This run uses the ASAP7 PDK with modified .lib files. The gates' delay, capacitance and power values were changed, so the results differ from those of the original ASAP7. The other PDK files (.lef, .gds, wire RC) are unchanged.

**src/rtl/muldiv_pkg.sv**
```systemverilog
// Shared encodings for the multi-cycle multiply/divide controller.
// Divide support is selected by the MULDIV_DIV_EN macro in the RTL that imports this.
package muldiv_pkg;

    localparam logic [1:0] OP_MULT  = 2'b00;
    localparam logic [1:0] OP_MULTU = 2'b01;
    localparam logic [1:0] OP_DIV   = 2'b10;
    localparam logic [1:0] OP_DIVU  = 2'b11;

    localparam logic [1:0] ST_IDLE = 2'd0;
    localparam logic [1:0] ST_RUN  = 2'd1;
    localparam logic [1:0] ST_DONE = 2'd2;

    localparam int         MULDIV_ITER = 32;
    localparam logic [4:0] ITER_LAST   = 5'(MULDIV_ITER - 1);

    function automatic logic [31:0] abs32(input logic [31:0] v);
        return v[31] ? -v : v;
    endfunction

endpackage

```
**src/rtl/muldiv_iter.sv**
```systemverilog
// Single combinational step of the shift-add multiplier / restoring divider.
// The divide path exists only when MULDIV_DIV_EN is defined.
module muldiv_iter
    import muldiv_pkg::*;
(
`ifdef MULDIV_DIV_EN
    input  logic        i_div,
`endif
    input  logic [31:0] i_hi,
    input  logic [31:0] i_lo,
    input  logic [31:0] i_opnd,
    output logic [31:0] o_hi,
    output logic [31:0] o_lo
);

    // Multiply: hi accumulates the partial product, lo holds the remaining multiplier bits.
    logic [32:0] w_sum;
    assign w_sum = {1'b0, i_hi} + (i_lo[0] ? {1'b0, i_opnd} : 33'd0);

`ifdef MULDIV_DIV_EN
    // Divide: hi is the partial remainder, lo shifts dividend bits out and quotient bits in.
    logic [32:0] w_shift;
    logic        w_ge;
    logic [31:0] w_sub;

    assign w_shift = {i_hi, i_lo[31]};
    assign w_ge    = (w_shift >= {1'b0, i_opnd});
    assign w_sub   = w_shift[31:0] - i_opnd;

    // NOTE: every output gets a default first so no path through the block leaves a latch.
    always_comb begin
        o_hi = w_sum[32:1];
        o_lo = {w_sum[0], i_lo[31:1]};
        if (i_div) begin
            o_hi = w_ge ? w_sub : w_shift[31:0];
            o_lo = {i_lo[30:0], w_ge};
        end
    end
`else
    assign o_hi = w_sum[32:1];
    assign o_lo = {w_sum[0], i_lo[31:1]};
`endif

endmodule

```
**src/rtl/muldiv_ctrl.sv**
```systemverilog
// Multi-cycle MULT/MULTU/DIV/DIVU controller owning HI/LO, with hazard stall output.
// Define MULDIV_DIV_EN to build DIV/DIVU; otherwise divide issues are ignored.
module muldiv_ctrl
    import muldiv_pkg::*;
(
    input  logic        clk,
    input  logic        rst,
    input  logic        start,
    input  logic [1:0]  op,
    input  logic [31:0] busA,
    input  logic [31:0] busB,
    input  logic        mthi,
    input  logic        mtlo,
    input  logic [31:0] wdata,
    input  logic        rd_hi,
    input  logic        rd_lo,
    output logic [31:0] hi,
    output logic [31:0] lo,
    output logic        busy,
    output logic        stall,
    output logic        done
);

    logic [1:0]  r_state;
    logic [4:0]  r_count;
    logic [31:0] r_hi, r_lo;
    logic [31:0] r_acc_hi, r_acc_lo, r_opnd;
    logic        r_div, r_neg_lo, r_neg_hi, r_div_zero, r_done;

    logic        w_is_div, w_signed, w_start_ok;
    logic [31:0] w_a_mag, w_b_mag;
    logic [31:0] w_next_hi, w_next_lo;
    logic [63:0] w_prod;
    logic [31:0] w_res_hi, w_res_lo;

    assign w_signed = ~op[0];
    assign w_a_mag  = w_signed ? abs32(busA) : busA;
    assign w_b_mag  = w_signed ? abs32(busB) : busB;

`ifdef MULDIV_DIV_EN
    assign w_is_div   = op[1];
    assign w_start_ok = start & (r_state == ST_IDLE);
`else
    assign w_is_div   = 1'b0;
    assign w_start_ok = start & ~op[1] & (r_state == ST_IDLE);
`endif

    muldiv_iter u_iter (
`ifdef MULDIV_DIV_EN
        .i_div  (r_div),
`endif
        .i_hi   (r_acc_hi),
        .i_lo   (r_acc_lo),
        .i_opnd (r_opnd),
        .o_hi   (w_next_hi),
        .o_lo   (w_next_lo)
    );

    // Sign fix-up applied once in DONE; divide-by-zero forces an all-ones quotient.
    assign w_prod = r_neg_lo ? -{r_acc_hi, r_acc_lo} : {r_acc_hi, r_acc_lo};

    always_comb begin
        w_res_hi = w_prod[63:32];
        w_res_lo = w_prod[31:0];
        if (r_div) begin
            w_res_hi = r_neg_hi ? -r_acc_hi : r_acc_hi;
            w_res_lo = r_div_zero ? 32'hFFFF_FFFF : (r_neg_lo ? -r_acc_lo : r_acc_lo);
        end
    end

    // NOTE: sequential state uses non-blocking assignments so every register samples pre-edge values.
    always_ff @(posedge clk or posedge rst) begin
        if (rst) begin
            r_state    <= ST_IDLE;
            r_count    <= 5'd0;
            r_hi       <= 32'd0;
            r_lo       <= 32'd0;
            r_acc_hi   <= 32'd0;
            r_acc_lo   <= 32'd0;
            r_opnd     <= 32'd0;
            r_div      <= 1'b0;
            r_neg_lo   <= 1'b0;
            r_neg_hi   <= 1'b0;
            r_div_zero <= 1'b0;
            r_done     <= 1'b0;
        end else begin
            r_done <= 1'b0;
            case (r_state)
                ST_IDLE: begin
                    if (w_start_ok) begin
                        r_state    <= ST_RUN;
                        r_count    <= 5'd0;
                        r_div      <= w_is_div;
                        r_acc_hi   <= 32'd0;
                        r_acc_lo   <= w_is_div ? w_a_mag : w_b_mag;
                        r_opnd     <= w_is_div ? w_b_mag : w_a_mag;
                        r_neg_lo   <= w_signed & (busA[31] ^ busB[31]);
                        r_neg_hi   <= w_is_div & w_signed & busA[31];
                        r_div_zero <= w_is_div & (busB == 32'd0);
                    end else begin
                        if (mthi) r_hi <= wdata;
                        if (mtlo) r_lo <= wdata;
                    end
                end
                ST_RUN: begin
                    r_acc_hi <= w_next_hi;
                    r_acc_lo <= w_next_lo;
                    r_count  <= r_count + 5'd1;
                    if (r_count == ITER_LAST) r_state <= ST_DONE;
                end
                ST_DONE: begin
                    r_hi    <= w_res_hi;
                    r_lo    <= w_res_lo;
                    r_done  <= 1'b1;
                    r_state <= ST_IDLE;
                end
                default: r_state <= ST_IDLE;
            endcase
        end
    end

    assign hi    = r_hi;
    assign lo    = r_lo;
    assign busy  = (r_state != ST_IDLE);
    assign stall = busy & (start | rd_hi | rd_lo | mthi | mtlo);
    assign done  = r_done;

endmodule

```
**config.mk**
```make
export PLATFORM = asap7
export DESIGN_NAME = muldiv_ctrl
export DESIGN_NICKNAME = d
export VERILOG_FILES = /design/src/rtl/muldiv_pkg.sv /design/src/rtl/muldiv_iter.sv /design/src/rtl/muldiv_ctrl.sv
export SDC_FILE = /design/constraint.sdc
export NUM_CORES = 1
export LEC_CHECK = 0
export ABC_AREA = 1
export BC_NLDM_LIB_FILES = /design/modified/asap7sc7p5t_AO_RVT_FF_nldm_211120.lib /design/modified/asap7sc7p5t_INVBUF_RVT_FF_nldm_220122.lib /design/modified/asap7sc7p5t_OA_RVT_FF_nldm_211120.lib /design/modified/asap7sc7p5t_SIMPLE_RVT_FF_nldm_211120.lib /design/modified/asap7sc7p5t_SEQ_RVT_FF_nldm_220123.lib
export BUFFER_PORTS_ARGS = -buffer_cell BUFx2_ASAP7_75t_R
export CORE_UTILIZATION = 45
export CORNER = BC
export CTS_CLUSTER_DIAMETER = 30
export DETAILED_ROUTE_END_ITERATION = 10
export PLACE_DENSITY_LB_ADDON = 0.08
export SYNTH_ARGS = -nofsm -noshare
export SYNTH_HDL_FRONTEND = slang
export SYNTH_SLANG_ARGS = --single-unit
```
**constraint.sdc**
```tcl
# times in ps, capacitances in fF
create_clock -name clk -period 600 [get_ports clk]
set_input_delay 60 -clock clk [delete_from_list [all_inputs] [get_ports clk]]
set_output_delay 60 -clock clk [all_outputs]
set_load 1 [all_outputs]
```
**asap7_excerpts/config.mk**
```make
# From asap7/config.mk (excerpt)
# The design's config.mk overrides what is set with ?=.
export DONT_USE_CELLS          = *x1p*_ASAP7* *xp*_ASAP7*
export DONT_USE_CELLS          += SDF* ICG*
export IO_PLACER_H             ?= M4
export IO_PLACER_V             ?= M5
export PLACE_DENSITY ?= 0.60
export MIN_ROUTING_LAYER       ?= M2
export MIN_CLK_ROUTING_LAYER   ?= M4
export MAX_ROUTING_LAYER       ?= M7
```
**asap7_excerpts/tech.lef**
```lef
# From asap7/lef/asap7_tech_1x_201209.lef (excerpt)
LAYER M2
  TYPE ROUTING ;
  DIRECTION HORIZONTAL ;
  WIDTH 0.018 ;
  PITCH 0.045 0.036 ;
END M2
LAYER M3
  TYPE ROUTING ;
  DIRECTION VERTICAL ;
  PITCH 0.036 ;
  WIDTH 0.018 ;
END M3
LAYER M4
  TYPE ROUTING ;
  DIRECTION HORIZONTAL ;
  PITCH 0.048 ;
  WIDTH 0.024 ;
END M4
LAYER M5
  TYPE ROUTING ;
  DIRECTION VERTICAL ;
  PITCH 0.048 ;
  WIDTH 0.024 ;
END M5
LAYER M6
  TYPE ROUTING ;
  DIRECTION HORIZONTAL ;
  PITCH 0.064 ;
  WIDTH 0.032 ;
END M6
LAYER M7
  TYPE ROUTING ;
  DIRECTION VERTICAL ;
  PITCH 0.064 ;
  WIDTH 0.032 ;
  TYPE ROUTING ;
  DIRECTION VERTICAL ;
END M7
# From asap7/lef/asap7sc7p5t_28_R_1x_220121a.lef (excerpt)
SITE asap7sc7p5t
  CLASS CORE ;
  SIZE 0.054 BY 0.270 ;
END asap7sc7p5t
```
**asap7_excerpts/setRC.tcl**
```tcl
# From asap7/setRC.tcl (excerpt)
# Resistance in kohm and capacitance in fF, per um of wire. Final timing uses extracted values instead.
set_layer_rc -layer M2 -resistance 4.62311E-02 -capacitance 1.84542E-01
set_layer_rc -layer M3 -resistance 3.63251E-02 -capacitance 1.53955E-01
set_layer_rc -layer M4 -resistance 2.03083E-02 -capacitance 1.89434E-01
set_layer_rc -layer M5 -resistance 1.93005E-02 -capacitance 1.71593E-01
set_layer_rc -layer M6 -resistance 1.18619E-02 -capacitance 1.76146E-01
set_layer_rc -layer M7 -resistance 1.25311E-02 -capacitance 1.47030E-01
set_wire_rc -signal -resistance 3.23151E-02 -capacitance 1.73323E-01
set_wire_rc -clock -resistance 5.13971E-02 -capacitance 1.44549E-01
```
**asap7_excerpts/modified/cells.lib**
```liberty
/* Modified .lib (not the original ASAP7 values) */
/* Excerpt of the modified library that the flow read. Cells: for some kinds of gate, the type with
   the most total area after synthesis of run 1. Some cells of the worst setup path after synthesis
   of run 1 are included. Delay tables are given for some arcs of that path, cut to the rows and
   columns near its slews and loads. Where several tables fit an arc's edges, the slowest sets its
   delay; tables that set no delay on this path are left out. Further tables are examples, with
   their first few index points only. All files have the units and conditions of the first.
   Everything else is left out. */
/* /design/modified/asap7sc7p5t_AO_RVT_FF_nldm_211120.lib (modified) */
library (asap7sc7p5t_AO_RVT_FF_nldm_211120) {
  delay_model : table_lookup;
  capacitive_load_unit (1,ff);
  leakage_power_unit : "1pW";
  time_unit : "1ps";
  voltage_unit : "1V";
  input_threshold_pct_fall : 50;
  input_threshold_pct_rise : 50;
  nom_voltage : 0.77;
  output_threshold_pct_fall : 50;
  output_threshold_pct_rise : 50;
  slew_lower_threshold_pct_fall : 10;
  slew_lower_threshold_pct_rise : 10;
  slew_upper_threshold_pct_fall : 90;
  slew_upper_threshold_pct_rise : 90;
  lu_table_template (delay_template_7x7_x1) {
    variable_1 : input_net_transition;
    variable_2 : total_output_net_capacitance;
  }
  cell (AO21x1_ASAP7_75t_R) {
    area : 0.08748;
    leakage_power () {
      value : 48.3889;
    }
    pin (Y) {
      direction : output;
      function : "(A1 * A2) + (B)";
      timing () {
        related_pin : "A1";
        timing_sense : positive_unate;
        timing_type : combinational;
        cell_rise (delay_template_7x7_x1) {
          index_1 ("5, 10");
          index_2 ("0.72, 1.44");
          values ( \
            "20.9194, 24.7785", \
            "22.4089, 26.2744" \
          );
        }
      }
    }
    pin (A1) {
      direction : input;
      capacitance : 0.694409;
    }
    pin (A2) {
      direction : input;
      capacitance : 0.710274;
    }
    pin (B) {
      direction : input;
      capacitance : 0.710599;
    }
  }
}
/* /design/modified/asap7sc7p5t_INVBUF_RVT_FF_nldm_220122.lib (modified) */
library (asap7sc7p5t_INVBUF_RVT_FF_nldm_211120) {
  lu_table_template (delay_template_7x7_x1) {
    variable_1 : input_net_transition;
    variable_2 : total_output_net_capacitance;
  }
  cell (BUFx2_ASAP7_75t_R) {
    area : 0.0729;
    leakage_power () {
      value : 67.8433;
    }
    pin (Y) {
      direction : output;
      function : "A";
    }
    pin (A) {
      direction : input;
      capacitance : 0.513567;
    }
  }
  cell (BUFx6f_ASAP7_75t_R) {
    area : 0.1458;
    pin (Y) {
      direction : output;
      function : "A";
      timing () {
        related_pin : "A";
        timing_sense : positive_unate;
        timing_type : combinational;
        cell_rise (delay_template_7x7_x1) {
          index_1 ("5, 10, 20, 40, 80");
          index_2 ("2.88, 5.76, 11.52, 23.04");
          values ( \
            "13.1919, 15.1964, 18.6626, 25.029", \
            "15.0511, 17.0455, 20.4816, 26.8454", \
            "18.0427, 20.0601, 23.5111, 29.9135", \
            "22.141, 24.215, 27.7525, 34.1526", \
            "27.4561, 29.6532, 33.3088, 39.7189" \
          );
        }
      }
    }
    pin (A) {
      direction : input;
      capacitance : 1.18651;
    }
  }
  cell (INVx1_ASAP7_75t_R) {
    area : 0.04374;
    leakage_power () {
      value : 33.2685;
    }
    pin (Y) {
      direction : output;
      function : "!A";
      timing () {
        related_pin : "A";
        timing_sense : negative_unate;
        timing_type : combinational;
        cell_fall (delay_template_7x7_x1) {
          index_1 ("10, 20, 40, 80, 160");
          index_2 ("0.72, 1.44, 2.88, 5.76");
          values ( \
            "9.16117, 12.3019, 17.623, 27.8606", \
            "11.5342, 15.7483, 22.2563, 32.9363", \
            "14.4941, 20.1759, 28.9762, 42.2373", \
            "17.9895, 25.6137, 37.2326, 55.2217", \
            "21.7679, 31.9376, 47.5275, 71.0577" \
          );
        }
      }
    }
    pin (A) {
      direction : input;
      capacitance : 0.752088;
    }
  }
}
/* /design/modified/asap7sc7p5t_OA_RVT_FF_nldm_211120.lib (modified) */
library (asap7sc7p5t_OA_RVT_FF_nldm_211120) {
  lu_table_template (delay_template_7x7_x1) {
    variable_1 : input_net_transition;
    variable_2 : total_output_net_capacitance;
  }
  power_lut_template (power_template_7x7_x1) {
    variable_1 : input_transition_time;
    variable_2 : total_output_net_capacitance;
  }
  cell (OAI21x1_ASAP7_75t_R) {
    area : 0.11664;
    leakage_power () {
      value : 69.5967;
    }
    pin (Y) {
      direction : output;
      function : "(!A1 * !A2) + (!B)";
      internal_power () {
        related_pin : "B";
        when : "(!A1 * A2)";
        rise_power (power_template_7x7_x1) {
          index_1 ("5, 10, 20");
          index_2 ("0.72, 1.44, 2.88");
          values ( \
            "0.282449, 0.28791, 0.295506", \
            "0.275905, 0.279201, 0.286164", \
            "0.275983, 0.278485, 0.28109" \
          );
        }
      }
    }
    pin (A1) {
      direction : input;
      capacitance : 1.11529;
    }
    pin (A2) {
      direction : input;
      capacitance : 0.971028;
    }
    pin (B) {
      direction : input;
      capacitance : 1.241;
    }
  }
  cell (OAI22x1_ASAP7_75t_R) {
    area : 0.1458;
    pin (Y) {
      direction : output;
      function : "(!A1 * !A2) + (!B1 * !B2)";
      timing () {
        related_pin : "A1";
        timing_sense : negative_unate;
        timing_type : combinational;
        when : "(!A2 * B1 * !B2)";
        cell_rise (delay_template_7x7_x1) {
          index_1 ("10, 20");
          index_2 ("0.72, 1.44");
          values ( \
            "10.4669, 12.8967", \
            "12.4383, 15.3104" \
          );
        }
      }
    }
    pin (A1) {
      direction : input;
      capacitance : 1.07788;
    }
    pin (A2) {
      direction : input;
      capacitance : 1.20167;
    }
    pin (B1) {
      direction : input;
      capacitance : 0.993951;
    }
    pin (B2) {
      direction : input;
      capacitance : 1.12433;
    }
  }
}
/* /design/modified/asap7sc7p5t_SIMPLE_RVT_FF_nldm_211120.lib (modified) */
library (asap7sc7p5t_SIMPLE_RVT_FF_nldm_250407) {
  lu_table_template (delay_template_7x7) {
    variable_1 : input_net_transition;
    variable_2 : total_output_net_capacitance;
  }
  power_lut_template (power_template_7x7) {
    variable_1 : input_transition_time;
    variable_2 : total_output_net_capacitance;
  }
  cell (AND3x1_ASAP7_75t_R) {
    area : 0.08748;
    cell_leakage_power : 50.941;
    leakage_power () {
      value : 50.941;
    }
    pin (Y) {
      direction : output;
      function : "(A * B * C)";
      timing () {
        related_pin : "A";
        timing_sense : positive_unate;
        timing_type : combinational;
        cell_rise (delay_template_7x7) {
          index_1 ("5, 10, 20");
          index_2 ("0.72, 1.44");
          values ( \
            "25.174, 29.2654", \
            "27.1809, 31.2496", \
            "31.1592, 35.2492" \
          );
        }
      }
    }
    pin (A) {
      direction : input;
      capacitance : 0.535724;
    }
    pin (B) {
      direction : input;
      capacitance : 0.502207;
    }
    pin (C) {
      direction : input;
      capacitance : 0.529242;
    }
  }
  cell (FAx1_ASAP7_75t_R) {
    area : 0.20412;
    cell_leakage_power : 104.71;
    leakage_power () {
      value : 104.71;
    }
    pin (CON) {
      direction : output;
      function : "(!A * !B) + (!A * !CI) + (!B * !CI)";
      timing () {
        related_pin : "B";
        timing_sense : negative_unate;
        timing_type : combinational;
        when : "(!A * CI)";
        cell_rise (delay_template_7x7) {
          index_1 ("10, 20, 40");
          index_2 ("0.72, 1.44");
          values ( \
            "22.5144, 27.8861", \
            "26.5856, 31.9562", \
            "33.8046, 40.1511" \
          );
        }
      }
    }
    pin (SN) {
      direction : output;
      function : "(A * B * !CI) + (A * !B * CI) + (!A * B * CI) + (!A * !B * !CI)";
    }
    pin (A) {
      direction : input;
      capacitance : 1.85938;
    }
    pin (B) {
      direction : input;
      capacitance : 2.0402;
    }
    pin (CI) {
      direction : input;
      capacitance : 1.50267;
    }
  }
  cell (NAND2x1_ASAP7_75t_R) {
    area : 0.08748;
    cell_leakage_power : 60.6089;
    leakage_power () {
      value : 60.6089;
    }
    pin (Y) {
      direction : output;
      function : "(!A) + (!B)";
      timing () {
        related_pin : "B";
        timing_sense : negative_unate;
        timing_type : combinational;
        cell_fall (delay_template_7x7) {
          index_1 ("10, 20");
          index_2 ("1.44, 2.88");
          values ( \
            "8.20779, 11.2877", \
            "10.1578, 14.1003" \
          );
        }
      }
      internal_power () {
        related_pin : "B";
        rise_power (power_template_7x7) {
          index_1 ("5, 10, 20");
          index_2 ("0.72, 1.44");
          values ( \
            "0.145036, 0.158571", \
            "0.132281, 0.144024", \
            "0.127772, 0.134797" \
          );
        }
      }
    }
    pin (A) {
      direction : input;
      capacitance : 0.830815;
    }
    pin (B) {
      direction : input;
      capacitance : 0.832023;
    }
  }
  cell (NOR2x1_ASAP7_75t_R) {
    area : 0.08748;
    cell_leakage_power : 38.992;
    leakage_power () {
      value : 38.992;
    }
    pin (Y) {
      direction : output;
      function : "(!A * !B)";
      timing () {
        related_pin : "B";
        timing_sense : negative_unate;
        timing_type : combinational;
        cell_fall (delay_template_7x7) {
          index_1 ("10, 20, 40");
          index_2 ("0.72, 1.44, 2.88, 5.76");
          values ( \
            "10.8534, 13.8806, 19.2462, 29.6512", \
            "13.4797, 17.4825, 23.8838, 34.4423", \
            "17.0078, 22.2109, 30.6113, 43.6878" \
          );
        }
      }
    }
    pin (A) {
      direction : input;
      capacitance : 1.11123;
    }
    pin (B) {
      direction : input;
      capacitance : 1.12627;
    }
  }
  cell (OR2x2_ASAP7_75t_R) {
    area : 0.08748;
    cell_leakage_power : 53.3995;
    leakage_power () {
      value : 53.3995;
    }
    pin (Y) {
      direction : output;
      function : "(A) + (B)";
      timing () {
        related_pin : "A";
        timing_sense : positive_unate;
        timing_type : combinational;
        cell_rise (delay_template_7x7) {
          index_1 ("5, 10");
          index_2 ("1.44, 2.88");
          values ( \
            "15.7121, 18.3029", \
            "17.4288, 20.013" \
          );
        }
      }
    }
    pin (A) {
      direction : input;
      capacitance : 0.539672;
    }
    pin (B) {
      direction : input;
      capacitance : 0.537719;
    }
  }
  cell (TIEHIx1_ASAP7_75t_R) {
    area : 0.04374;
    cell_leakage_power : 0.518908;
    leakage_power () {
      value : 0.518908;
    }
    pin (H) {
      direction : output;
      function : "1";
    }
  }
  cell (XOR2x2_ASAP7_75t_R) {
    area : 0.16038;
    cell_leakage_power : 137.216;
    leakage_power () {
      value : 137.216;
    }
    pin (Y) {
      direction : output;
      function : "(A * !B) + (!A * B)";
      timing () {
        related_pin : "A";
        timing_sense : non_unate;
        timing_type : combinational;
        cell_rise (delay_template_7x7) {
          index_1 ("5, 10, 20");
          index_2 ("1.44, 2.88");
          values ( \
            "42.4823, 47.2368", \
            "45.1809, 49.943", \
            "49.874, 54.6401" \
          );
        }
      }
    }
    pin (A) {
      direction : input;
      capacitance : 0.926118;
    }
    pin (B) {
      direction : input;
      capacitance : 1.00602;
    }
  }
}
/* /design/modified/asap7sc7p5t_SEQ_RVT_FF_nldm_220123.lib (modified) */
library (asap7sc7p5t_SEQ_RVT_FF_nldm_220123) {
  lu_table_template (delay_template_7x7) {
    variable_1 : input_net_transition;
    variable_2 : total_output_net_capacitance;
  }
  power_lut_template (passive_power_template_7x1) {
    variable_1 : input_transition_time;
  }
  cell (DFFASRHQNx1_ASAP7_75t_R) {
    area : 0.37908;
    leakage_power () {
      value : 169.697;
    }
    pin (QN) {
      direction : output;
      function : "IQN";
      timing () {
        related_pin : "CLK";
        timing_sense : non_unate;
        timing_type : rising_edge;
        cell_rise (delay_template_7x7) {
          index_1 ("5, 10, 20");
          index_2 ("1.44, 2.88, 5.76");
          values ( \
            "64.7613, 74.0886, 89.5734", \
            "67.2016, 76.5334, 92.015", \
            "71.5347, 80.8658, 96.3522" \
          );
        }
      }
    }
    pin (CLK) {
      direction : input;
      capacitance : 0.568562;
      internal_power () {
        when : "(!D * !RESETN * !SETN * !QN)";
        rise_power (passive_power_template_7x1) {
          index_1 ("5, 10");
          values ( \
            "0.244185, 0.240652" \
          );
        }
      }
    }
    pin (D) {
      direction : input;
      capacitance : 0.704475;
    }
    pin (RESETN) {
      direction : input;
      capacitance : 0.907287;
    }
    pin (SETN) {
      direction : input;
      capacitance : 1.31584;
    }
    ff (IQN,IQNN) {
      clear : "!SETN";
      clocked_on : "CLK";
      next_state : "!D";
      preset : "!RESETN";
    }
  }
}
```
# results with the modified .lib
-- Cells and area after synthesis of run 1, for the excerpt's cell types
- instances and area (library cell ; count ; total area (um^2)):
    DFFASRHQNx1 ; 169 ; 64.065
    NAND2x1 ; 719 ; 62.898
    OAI21x1 ; 244 ; 28.460
    INVx1 ; 485 ; 21.214
    NOR2x1 ; 121 ; 10.585
    AO21x1 ; 86 ; 7.523
    OR2x2 ; 78 ; 6.823
    BUFx2 ; 77 ; 5.613
    OAI22x1 ; 30 ; 4.374
    XOR2x2 ; 22 ; 3.528
    AND3x1 ; 15 ; 1.312
    BUFx6f ; 6 ; 0.875
    FAx1 ; 1 ; 0.204
    TIEHIx1 ; 1 ; 0.044
    other types (26) ; 307 ; 41.757
    total ; 2361 ; 259.276

-- Worst setup path after synthesis of run 1, arc by arc
Ideal clock, no wire load.
- path kind: register -> register
- launch clock arrival: 0.0 ps
- arcs (library cell ; arc ; transitions ; input transition (ps) ; load capacitance (fF) ; cell delay (ps) ; arrival at the output (ps)):
    DFFASRHQNx1 ; CLK -> QN ; rise -> rise ; 0.0 ; 2.64 ; 70.1 ; 70.1
    BUFx6f ; A -> Y ; rise -> rise ; 41.5 ; 11.81 ; 28.1 ; 98.2
    BUFx6f ; A -> Y ; rise -> rise ; 18.9 ; 9.48 ; 22.0 ; 120.2
    BUFx4f ; A -> Y ; rise -> rise ; 15.5 ; 9.51 ; 23.9 ; 144.1
    NOR2x1 ; B -> Y ; rise -> fall ; 20.5 ; 1.80 ; 19.2 ; 163.3
    NAND2x1 ; B -> Y ; fall -> rise ; 29.2 ; 1.72 ; 16.0 ; 179.4
    INVx1 ; A -> Y ; rise -> fall ; 23.2 ; 3.14 ; 24.3 ; 203.7
    FAx1 ; B -> CON ; fall -> rise ; 31.2 ; 0.75 ; 30.9 ; 234.6
    INVx1 ; A -> Y ; rise -> fall ; 44.2 ; 1.74 ; 22.6 ; 257.2
    NAND3x1 ; B -> Y ; fall -> rise ; 28.2 ; 1.41 ; 18.6 ; 275.9
    NAND2x1 ; A -> Y ; rise -> fall ; 21.7 ; 0.83 ; 8.2 ; 284.1
    NAND2x1 ; B -> Y ; fall -> rise ; 8.9 ; 2.58 ; 12.9 ; 297.0
    INVx1 ; A -> Y ; rise -> fall ; 24.5 ; 0.83 ; 12.9 ; 309.9
    NAND2x1 ; B -> Y ; fall -> rise ; 15.4 ; 1.92 ; 13.2 ; 323.1
    NAND2x1 ; B -> Y ; rise -> fall ; 19.0 ; 1.76 ; 10.8 ; 333.9
    XOR2x2 ; A -> Y ; fall -> rise ; 14.1 ; 0.75 ; 44.8 ; 378.8
    INVx1 ; A -> Y ; rise -> fall ; 13.0 ; 1.08 ; 11.6 ; 390.4
    OAI22x1 ; A1 -> Y ; fall -> rise ; 13.6 ; 0.70 ; 11.1 ; 401.5
- arrival: 401.5 ps
- required time: 573.3 ps
- setup slack: 171.8 ps

# results with the modified .lib
==> flow_metrics.py, run 1 <==
metrics = {
    "outcome": {
        "outcome": "finished, final reports clean",
    },
    "place": {
        "post-dp-hpwl_um": 5320,
        "io_buffers": 171,
        "finalWeightedCongestion": 0.620,
        "dpl_worst_slack_ps": 152,
    },
    "logic_synthesis": {
        "synth.yosys.warnings": 1,
        "synth.largest_area_cell": "DFFASRHQNx1_ASAP7_75t_R",
        "avgSynthCellArea_sq_um": 0.110,
        "synth_seq_cells": 169,
        "postSynthCellCount": 2361,
        "mappedNetlistArea_sq_um": 259,
        "ys_top_cells_by_area": "DFFASRHQNx1_ASAP7_75t_R, NAND2x1_ASAP7_75t_R, OAI21x1_ASAP7_75t_R, NAND3x1_ASAP7_75t_R, INVx1_ASAP7_75t_R",
        "synth_top_cell_area_share_pct": 24.7,
        "synth_cell_types": 40,
        "part_of_the_yosys_area_used_for_sequential_elements_pct": 24.7,
    },
    "timing": {
        "setup_violations": 0,
        "clock-skew-final_ps": 7.34,
        "setup_slack_ps": 137,
        "setup_total_negative_slack_ps": 0,
        "report.final.hold_viol_count": 0,
        "max-slew-margin-rel_pct": 23.8,
        "period_minus_slack_ps": 463,
        "rsz0062_at_grt": "false",
        "max_slew.worst_pin.slew_ps": 244,
        "drv_slew": 0,
        "max_clock_freq_mhz": 2160,
        "period_share_pct": 77.2,
    },
    "setup_path": {
        "critical-path-slowest-cell": "DFFASRHQNx1_ASAP7_75t_R",
        "critical-path-max-stage-delay_ps": 113,
        "data_arrival_critical_path_ps": 511,
        "regToRegSetupSlack_ps": 137,
        "path_cells": "BUFx6f > BUFx6f > NOR2x1 > NAND2x1 > NAND2x1 > INVx1 > NAND2x1 > INVx1 > NAND2x1 > NOR2x1 > NAND2x1 > NAND2x1 > NAND2x1 > NAND2x1 > NAND2x1 > NAND3x1 > NAND2x1",
        "cp_top_family": "simple AND/OR/NAND/NOR gates",
        "critical_path.reg2reg.endpoint": "r_acc_hi[30]$_DFFE_PP0P_",
        "critical-path-top-cell-by-count": "NAND2x1_ASAP7_75t_R",
        "crit_path_start_kind": "flip-flop",
        "critical_path_required_ps": 647,
        "critical_path.reg2reg.startpoint": "r_acc_lo[0]$_DFFE_PP0P_",
        "criticalPathCategory": "reg -> reg",
        "critical_path.max_fanout": 31,
        "reg2reg_depth": 17,
        "endpoint_kind": "flip-flop",
        "critical_path_buf_inv_count": 4,
    },
    "grt": {
        "grt_first_pass_wirelength_um": 9680,
        "pin_count_of_the_biggest_net_entering_global_routing": 59,
        "gr-total-overflow": 0,
        "grt_pass1_vias": 17200,
        "grt_use_total_pct": 11.6,
    },
    "cells_and_area": {
        "synthToLayoutAreaGrowth_pct": 10.6,
        "leading_cell_type_in_the_layout_fill_and_taps_excluded": "NAND2x1_ASAP7_75t_R",
        "fillers": 3259,
        "final_net_count": 2753,
        "drive_above_1_share_pct": 14.9,
        "antenna_cells_inserted": 0,
        "layout.cells.most_common_list": "NAND2x1_ASAP7_75t_R, INVx1_ASAP7_75t_R, OAI21x1_ASAP7_75t_R, BUFx2_ASAP7_75t_R",
    },
    "drt": {
        "final_antenna_net_count": 0,
        "first_pass_iters": 5,
        "routed_via_density": 6.91,
        "route.final.wire_length_um": 6470,
        "num_vias": 19600,
        "m2_length_um": 2940,
        "routedWlPerCell_um": 2.28,
        "route.detailed.drc": 0,
        "drt_iter0_markers": 257,
        "wl_m3_um": 2890,
        "detailroute.wirelength.m4_um": 539,
    },
    "die": {
        "std_cell_rows": 88,
        "initial_core_util_pct": 45.5,
        "fp.coreArea_sq_um": 570,
        "dieArea_sq_um": 676,
        "die_height_um": 26.0,
        "chipWidth_um": 26.0,
        "design.portCount": 172,
    },
    "power": {
        "cellLeakagePower_uw": 0.130,
        "clock_network_fraction_of_total_power_pct": 14.1,
        "cellInternalPower_uw": 1390,
        "netSwitchingFraction_pct": 59.8,
        "power_frac_seq_pct": 23.5,
        "power.ir.vdd_worst_uv": 3890,
        "cellPowerDensity_nw_per_um2": 12100,
        "combinationalPowerShare_pct": 62.3,
        "netSwitchingPower_uw": 2070,
    },
    "hold_path": {
        "hold_path_class": "in -> async",
    },
    "clocking": {
        "cts_tree": "done",
        "cts.reportedPaths.clkPinSlew_ps": 16,
        "root_buffer": "BUFx8_ASAP7_75t_R",
        "numCtsBuffers": 17,
        "cts_max_level": 4,
        "ctsLongestPathBuffers": 2,
        "worstSkewPairLatency_ps": 73,
        "cts.sinks": 169,
        "cts_setup_buffers": 0,
    },
    "run": {
        "drv.max_cap_violation_count": 0,
    },
}
synthesized netlist by cell type, drive strengths merged:
cell	n
AND4	4
BUF	94
XOR2	22
AND5	1
OAI21	244
FA	1
OA21	37
AO21	86
OA211	1
OR2	78
AOI22	2
NAND2	721
AOI211	1
AO22	6
OAI22	30
AND3	15
INV	491
AO32	3
DFFASRHQN	169
NOR2	122
AOI21	23
XNOR2	15
NOR3	3
TIEHI	1
OR4	24
OR5	6
OR3	12
OA22	1
AND2	1
NAND3	147
cells by family after synthesis:
| kind of cell | share of synthesized area [%] |
|---|---|
| XOR/XNOR | 2.29 |
| AO/OA/AOI/OAI | 18.8 |
| buffers and inverters | 11.3 |
| other | 0.0169 |
| flip-flops | 24.7 |
| AND/OR/NAND/NOR | 42.8 |
| adder cells (fa/ha/maj) | 0.0787 |
worst max-delay path by stage:
stage                       startpoint                        to  slack, ps  cells after the start
6_report       r_acc_lo[0]$_DFFE_PP0P_  r_acc_hi[30]$_DFFE_PP0P_        137                     17
4_1_cts        r_acc_lo[0]$_DFFE_PP0P_  r_acc_hi[27]$_DFFE_PP0P_        149                     15
2_1_floorplan                      rst            done$_DFF_PP0_          8                      1
3_5_place_dp   r_acc_lo[0]$_DFFE_PP0P_  r_acc_hi[27]$_DFFE_PP0P_        152                     16
5_1_grt        r_acc_lo[0]$_DFFE_PP0P_  r_acc_hi[30]$_DFFE_PP0P_        120                     17
3_3_place_gp   r_acc_lo[0]$_DFFE_PP0P_  r_acc_hi[27]$_DFFE_PP0P_        159                     16
routing by layer:
layer  GRT usage [%]  part of all wire (%)  vias up
M7                 0                     0        -
M6                 0                     0        0
M2              30.8                    45    10900
M5              1.85                   1.5        0
M4              2.70                   8.3       80
M1                 -                     -     7642
M3              21.3                    45      944
repair_timing:
action	CTS	global route
resized for setup	0	0
hold buffers	2	0
endpoints found under the hold margin	26	0
power by group through the flow:
stage	registers, uW	logic [uW]	clock network (uW)
floorplan	707	1890	0
global placement	816	2130	0
detailed placement	818	2150	0
CTS	810	2160	497
global route	828	2280	512
finish	815	2160	490
worst reg2reg max path: stages (launching register included):
cell                     delay (ps)
DFFASRHQNx1_ASAP7_75t_R         113
BUFx6f_ASAP7_75t_R               46
BUFx6f_ASAP7_75t_R               46
NOR2x1_ASAP7_75t_R               26
NAND2x1_ASAP7_75t_R              14
NAND2x1_ASAP7_75t_R              16
INVx1_ASAP7_75t_R                24
NAND2x1_ASAP7_75t_R              20
INVx1_ASAP7_75t_R                20
NAND2x1_ASAP7_75t_R              16
NOR2x1_ASAP7_75t_R               17
NAND2x1_ASAP7_75t_R              13
NAND2x1_ASAP7_75t_R              14
NAND2x1_ASAP7_75t_R              17
NAND2x1_ASAP7_75t_R               9
NAND2x1_ASAP7_75t_R              10
NAND3x1_ASAP7_75t_R               8
NAND2x1_ASAP7_75t_R              10
per-stage QoR:
stage / utilization (%) / hold slack (ps) / total power [uW] / std cells / cell area, sq um
2_1_floorplan: - / 57.8 / 2600 / 2529 / 267
3_3_place_gp: 48.9 / 60.6 / 2950 / 2802 / 279
5_1_grt: 50.3 / 0.730 / 3620 / 2835 / 287
4_1_cts: 50.3 / 0.310 / 3460 / 2835 / 287
3_5_place_dp: 48.9 / 61.1 / 2960 / 2802 / 279
6_report: 50.3 / 5.29 / 3460 / 2835 / 287
registers in the layout, indices dropped and copies added (netlist names):
register / cells
r_neg_lo: 1
r_count: 5
r_state: 2
done: 1
lo: 32
r_opnd: 32
r_acc_lo: 32
hi: 32
r_acc_hi: 32
area by class of cell:
cell class              count  area, sq um  area share [%]
well taps                 176         5.13            1.79
clock inverters            12         1.85           0.646
flip-flops and latches    169         64.1            22.3
clock buffers              19         5.95            2.08
repair buffers            193         14.6            5.09
tie cells                 169         7.39            2.58
inverters                 491         21.7            7.58
multi-input cells        1606          166            57.9
(Power assumes the default switching activity.)
==> inputs of run 2 (changes only) <==
--- a/config.mk
+++ b/config.mk
@@ -5,7 +5,7 @@
 export SDC_FILE = /design/constraint.sdc
 export NUM_CORES = 1
 export LEC_CHECK = 0
-export ABC_AREA = 1
+export ABC_AREA = 0
 export BC_NLDM_LIB_FILES = /design/modified/asap7sc7p5t_AO_RVT_FF_nldm_211120.lib /design/modified/asap7sc7p5t_INVBUF_RVT_FF_nldm_220122.lib /design/modified/asap7sc7p5t_OA_RVT_FF_nldm_211120.lib /design/modified/asap7sc7p5t_SIMPLE_RVT_FF_nldm_211120.lib /design/modified/asap7sc7p5t_SEQ_RVT_FF_nldm_220123.lib
 export BUFFER_PORTS_ARGS = -buffer_cell BUFx2_ASAP7_75t_R
 export CORE_UTILIZATION = 45
==> constraint.sdc (replaced) <==
# times in ps, capacitances in fF
create_clock -name clk -period 470 [get_ports clk]
set_input_delay 47 -clock clk [delete_from_list [all_inputs] [get_ports clk]]
set_output_delay 47 -clock clk [all_outputs]
set_load 1 [all_outputs]
# results with the modified .lib
==> flow_metrics.py, run 2 <==
metrics = {
    "cells_and_area": {
        "synthToLayoutAreaGrowth_pct": 19.6,
        "leading_cell_type_in_the_layout_fill_and_taps_excluded": "BUFx3_ASAP7_75t_R",
        "final_net_count": 2121,
        "fillers": 2619,
        "drive_above_1_share_pct": 45.3,
        "final_util_pct": 54.1,
        "antenna_cells_inserted": 0,
        "layout.cells.most_common_list": "BUFx3_ASAP7_75t_R, BUFx2_ASAP7_75t_R, DFFASRHQNx1_ASAP7_75t_R, TIEHIx1_ASAP7_75t_R, INVx1_ASAP7_75t_R",
    },
    "setup_path": {
        "critical_path_buf_inv_count": 4,
        "reg2reg_depth": 14,
        "critical-path-max-stage-delay_ps": 63,
        "critPathCapture": "r_acc_hi[27]$_DFFE_PP0P_",
        "regToRegSetupSlack_ps": -28,
        "cp_top_family": "compound AO/OA/AOI/OAI gates",
        "cp_num_cells": 14,
        "critical_path_required_ps": 516,
        "critical_path.reg2reg.endpoint": "r_acc_hi[27]$_DFFE_PP0P_",
        "critical_path.reg2reg.startpoint": "r_acc_lo[0]$_DFFE_PP0P_",
        "criticalPathCategory": "reg -> reg",
        "cp-startpoint": "r_acc_lo[0]$_DFFE_PP0P_",
        "data_arrival_critical_path_ps": 545,
        "endpoint_kind": "flip-flop",
        "critical-path-slowest-cell": "DFFASRHQNx1_ASAP7_75t_R",
        "path_cells": "BUFx3 > OR3x1 > INVx2 > FAx1 > BUFx3 > OAI21x1 > AO221x1 > AO221x1 > OA211x2 > AOI211x1 > BUFx3 > AO31x2 > AND4x1 > OR3x1",
        "crit_path_start_kind": "flip-flop",
        "critical_path.max_fanout": 4,
        "critical-path-top-cell-by-count": "BUFx3_ASAP7_75t_R",
    },
    "logic_synthesis": {
        "synthArstFlopShare_pct": 100,
        "postSynthCellCount": 1581,
        "synth_cell_types": 50,
        "postSynth.topFlopCell": "DFFASRHQNx1_ASAP7_75t_R",
        "synth_seq_cells": 169,
        "synth.largest_area_cell": "DFFASRHQNx1_ASAP7_75t_R",
        "synth_top_cell_area_share_pct": 30.3,
        "ys_top_cells_by_area": "DFFASRHQNx1_ASAP7_75t_R, XNOR2x2_ASAP7_75t_R, OA21x2_ASAP7_75t_R, AO21x1_ASAP7_75t_R, NAND2x1_ASAP7_75t_R",
        "synth.yosys.warnings": 1,
        "mappedNetlistArea_sq_um": 212,
        "avgSynthCellArea_sq_um": 0.134,
        "library_cell_with_the_highest_instance_count_after_synthesis": "DFFASRHQNx1_ASAP7_75t_R",
        "part_of_the_yosys_area_used_for_sequential_elements_pct": 30.3,
        "post_synth_most_frequent_cells": "DFFASRHQNx1_ASAP7_75t_R, INVx1_ASAP7_75t_R, AO21x1_ASAP7_75t_R",
    },
    "clocking": {
        "ctsLongestPathBuffers": 2,
        "cts.sinks": 169,
        "cts_max_level": 4,
        "worstSkewPairLatency_ps": 72,
        "root_buffer": "BUFx8_ASAP7_75t_R",
        "numCtsBuffers": 17,
        "cts.reportedPaths.clkPinSlew_ps": 16,
        "cts_tree": "done",
    },
    "timing": {
        "drv_slew": 0,
        "max_slew.worst_pin.slew_ps": 259,
        "setup_violations": 14,
        "period_minus_slack_ps": 498,
        "period_share_pct": 106,
        "max_clock_freq_mhz": 2010,
        "max-slew-margin-rel_pct": 19.1,
        "report.final.hold_viol_count": 0,
        "finalHoldWorstSlack_ps": 3.88,
        "clock-skew-final_ps": 6.89,
        "rsz0062_at_grt": "true",
        "setup_total_negative_slack_ps": -161,
        "setup_slack_ps": -28.1,
    },
    "power": {
        "clock_network_fraction_of_total_power_pct": 12.4,
        "cellInternalPower_uw": 2580,
        "cellPowerDensity_nw_per_um2": 19600,
        "cellLeakagePower_uw": 0.117,
        "combinationalPowerShare_pct": 68.1,
        "power.ir.vdd_worst_uv": 6350,
        "power_frac_seq_pct": 19.6,
        "netSwitchingPower_uw": 2380,
        "netSwitchingFraction_pct": 47.9,
    },
    "hold_path": {
        "hold_path_class": "in -> reg",
    },
    "place": {
        "finalWeightedCongestion": 0.611,
        "io_buffers": 171,
        "post-dp-hpwl_um": 4580,
    },
    "grt": {
        "gr-total-overflow": 0,
        "pin_count_of_the_biggest_net_entering_global_routing": 92,
        "grt_first_pass_wirelength_um": 8480,
        "grt_use_total_pct": 12.1,
        "grt_pass1_vias": 15100,
    },
    "drt": {
        "num_vias": 17100,
        "route.final.wire_length_um": 5680,
        "routedWlPerCell_um": 2.60,
        "m2_length_um": 2330,
        "drt_iter0_markers": 378,
        "routed_via_density": 7.82,
        "wl_m3_um": 2600,
        "first_pass_iters": 4,
        "route.detailed.drc": 0,
        "detailroute.wirelength.m4_um": 634,
        "final_antenna_net_count": 0,
        "highest-signal-layer": "M5",
    },
    "die": {
        "initial_core_util_pct": 45.2,
        "dieArea_sq_um": 561,
        "chipWidth_um": 23.7,
        "die_height_um": 23.7,
        "std_cell_rows": 80,
        "fp.coreArea_sq_um": 468,
        "design.portCount": 172,
    },
    "run": {
        "drv.max_cap_violation_count": 0,
    },
    "outcome": {
        "failed_checks": "setup timing",
        "outcome": "finished with violations",
    },
}
[run 2: cell count changes in the layout (fill, tap and decap cells not counted), sizes merged, moves of 101 or more]
| cell | previous run | this run |
|---|---|---|
| INV | 501 | 130 |
| NAND3 | 147 | 3 |
| XNOR2 | 15 | 116 |
| NAND2 | 721 | 100 |
| BUF | 212 | 399 |
| OAI21 | 244 | 36 |
[run 2: per-stage QoR]
| stage | total power (uW) | instances | setup WS (ps) | instance area [sq um] |
|---|---|---|---|---|
| 2_1_floorplan | 3460 | 1749 | -128 | 220 |
| 3_3_place_gp | 4230 | 2130 | -28.2 | 242 |
| 3_5_place_dp | 4250 | 2130 | -31.8 | 242 |
| 4_1_cts | 4880 | 2170 | -21.9 | 251 |
| 5_1_grt | 5150 | 2188 | -39.3 | 253 |
| 6_report | 4950 | 2188 | -28.1 | 253 |
[run 2: worst min-delay path: stages]
cell and delay, ps:
BUFx2_ASAP7_75t_R 11, BUFx2_ASAP7_75t_R 16, OR3x1_ASAP7_75t_R 14, OAI21x1_ASAP7_75t_R 7
[run 2: metal layers]
| layer | up-vias | GRT usage, % |
|---|---|---|
| M5 | 0 | 2.44 |
| M6 | 0 | 0 |
| M7 | - | 0 |
| M3 | 1067 | 22.6 |
| M1 | 6293 | - |
| M2 | 9650 | 30.7 |
| M4 | 108 | 3.69 |
[run 2: kinds of logic after synthesis]
group | after synthesis | share of synthesized area [%]
DFF | 169 | 30.3
buffers and inverters | 253 | 7.67
other | 1 | 0.0207
AOI/OAI and AO/OA | 511 | 27.9
and+or+nand+nor | 466 | 20.5
xor gates and xnor gates | 168 | 12.8
adders and majority gates | 13 | 0.841
[run 2: area by class of cell]
| class | instances | area (sq um) | area share [%] |
|---|---|---|---|
| inverter | 122 | 5.42 | 2.14 |
| sequential | 169 | 64.1 | 25.3 |
| tap | 160 | 4.67 | 1.85 |
| clock buffer | 21 | 6.12 | 2.42 |
| clock inverter | 11 | 1.87 | 0.738 |
| timing repair buffer | 378 | 31.9 | 12.6 |
| tie | 169 | 7.39 | 2.92 |
| multi-input combinational | 1158 | 131 | 52.0 |
[run 2: how the worst min path moves through the flow]
| stage | start | cells past startpoint | end | slack [ps] |
|---|---|---|---|---|
| 5_1_grt | op[0] | 4 | r_neg_lo$_DFFE_PP0P_ | 1 |
| 3_5_place_dp | rst | 2 | r_acc_hi[29]$_DFFE_PP0P_ | 68 |
| 4_1_cts | op[0] | 4 | r_neg_lo$_DFFE_PP0P_ | 0.8 |
| 2_1_floorplan | op[0] | 2 | r_neg_lo$_DFFE_PP0P_ | 48 |
| 3_3_place_gp | rst | 2 | r_acc_hi[25]$_DFFE_PP0P_ | 66 |
| 6_report | op[0] | 4 | r_neg_lo$_DFFE_PP0P_ | 4 |
[run 2: power by group through the flow]
stage	sequential, uW	clock (uW)	combinational [uW]
after CTS	968	621	3290
final	970	613	3370
after global routing	989	637	3530
after detailed placement	981	0	3270
after global placement	979	0	3250
after floorplan	901	0	2560
[run 2: repair_timing]
| item | in CTS | in global routing |
|---|---|---|
| setup endpoints to repair | 29 | 30 |
| cloned | 0 | 1 |
| hold buffers | 3 | 1 |
| gates resized for setup | 1 | 9 |
| endpoints found under the hold margin | 26 | 4 |
| setup buffers | 5 | 16 |
| pin swaps | 16 | 14 |
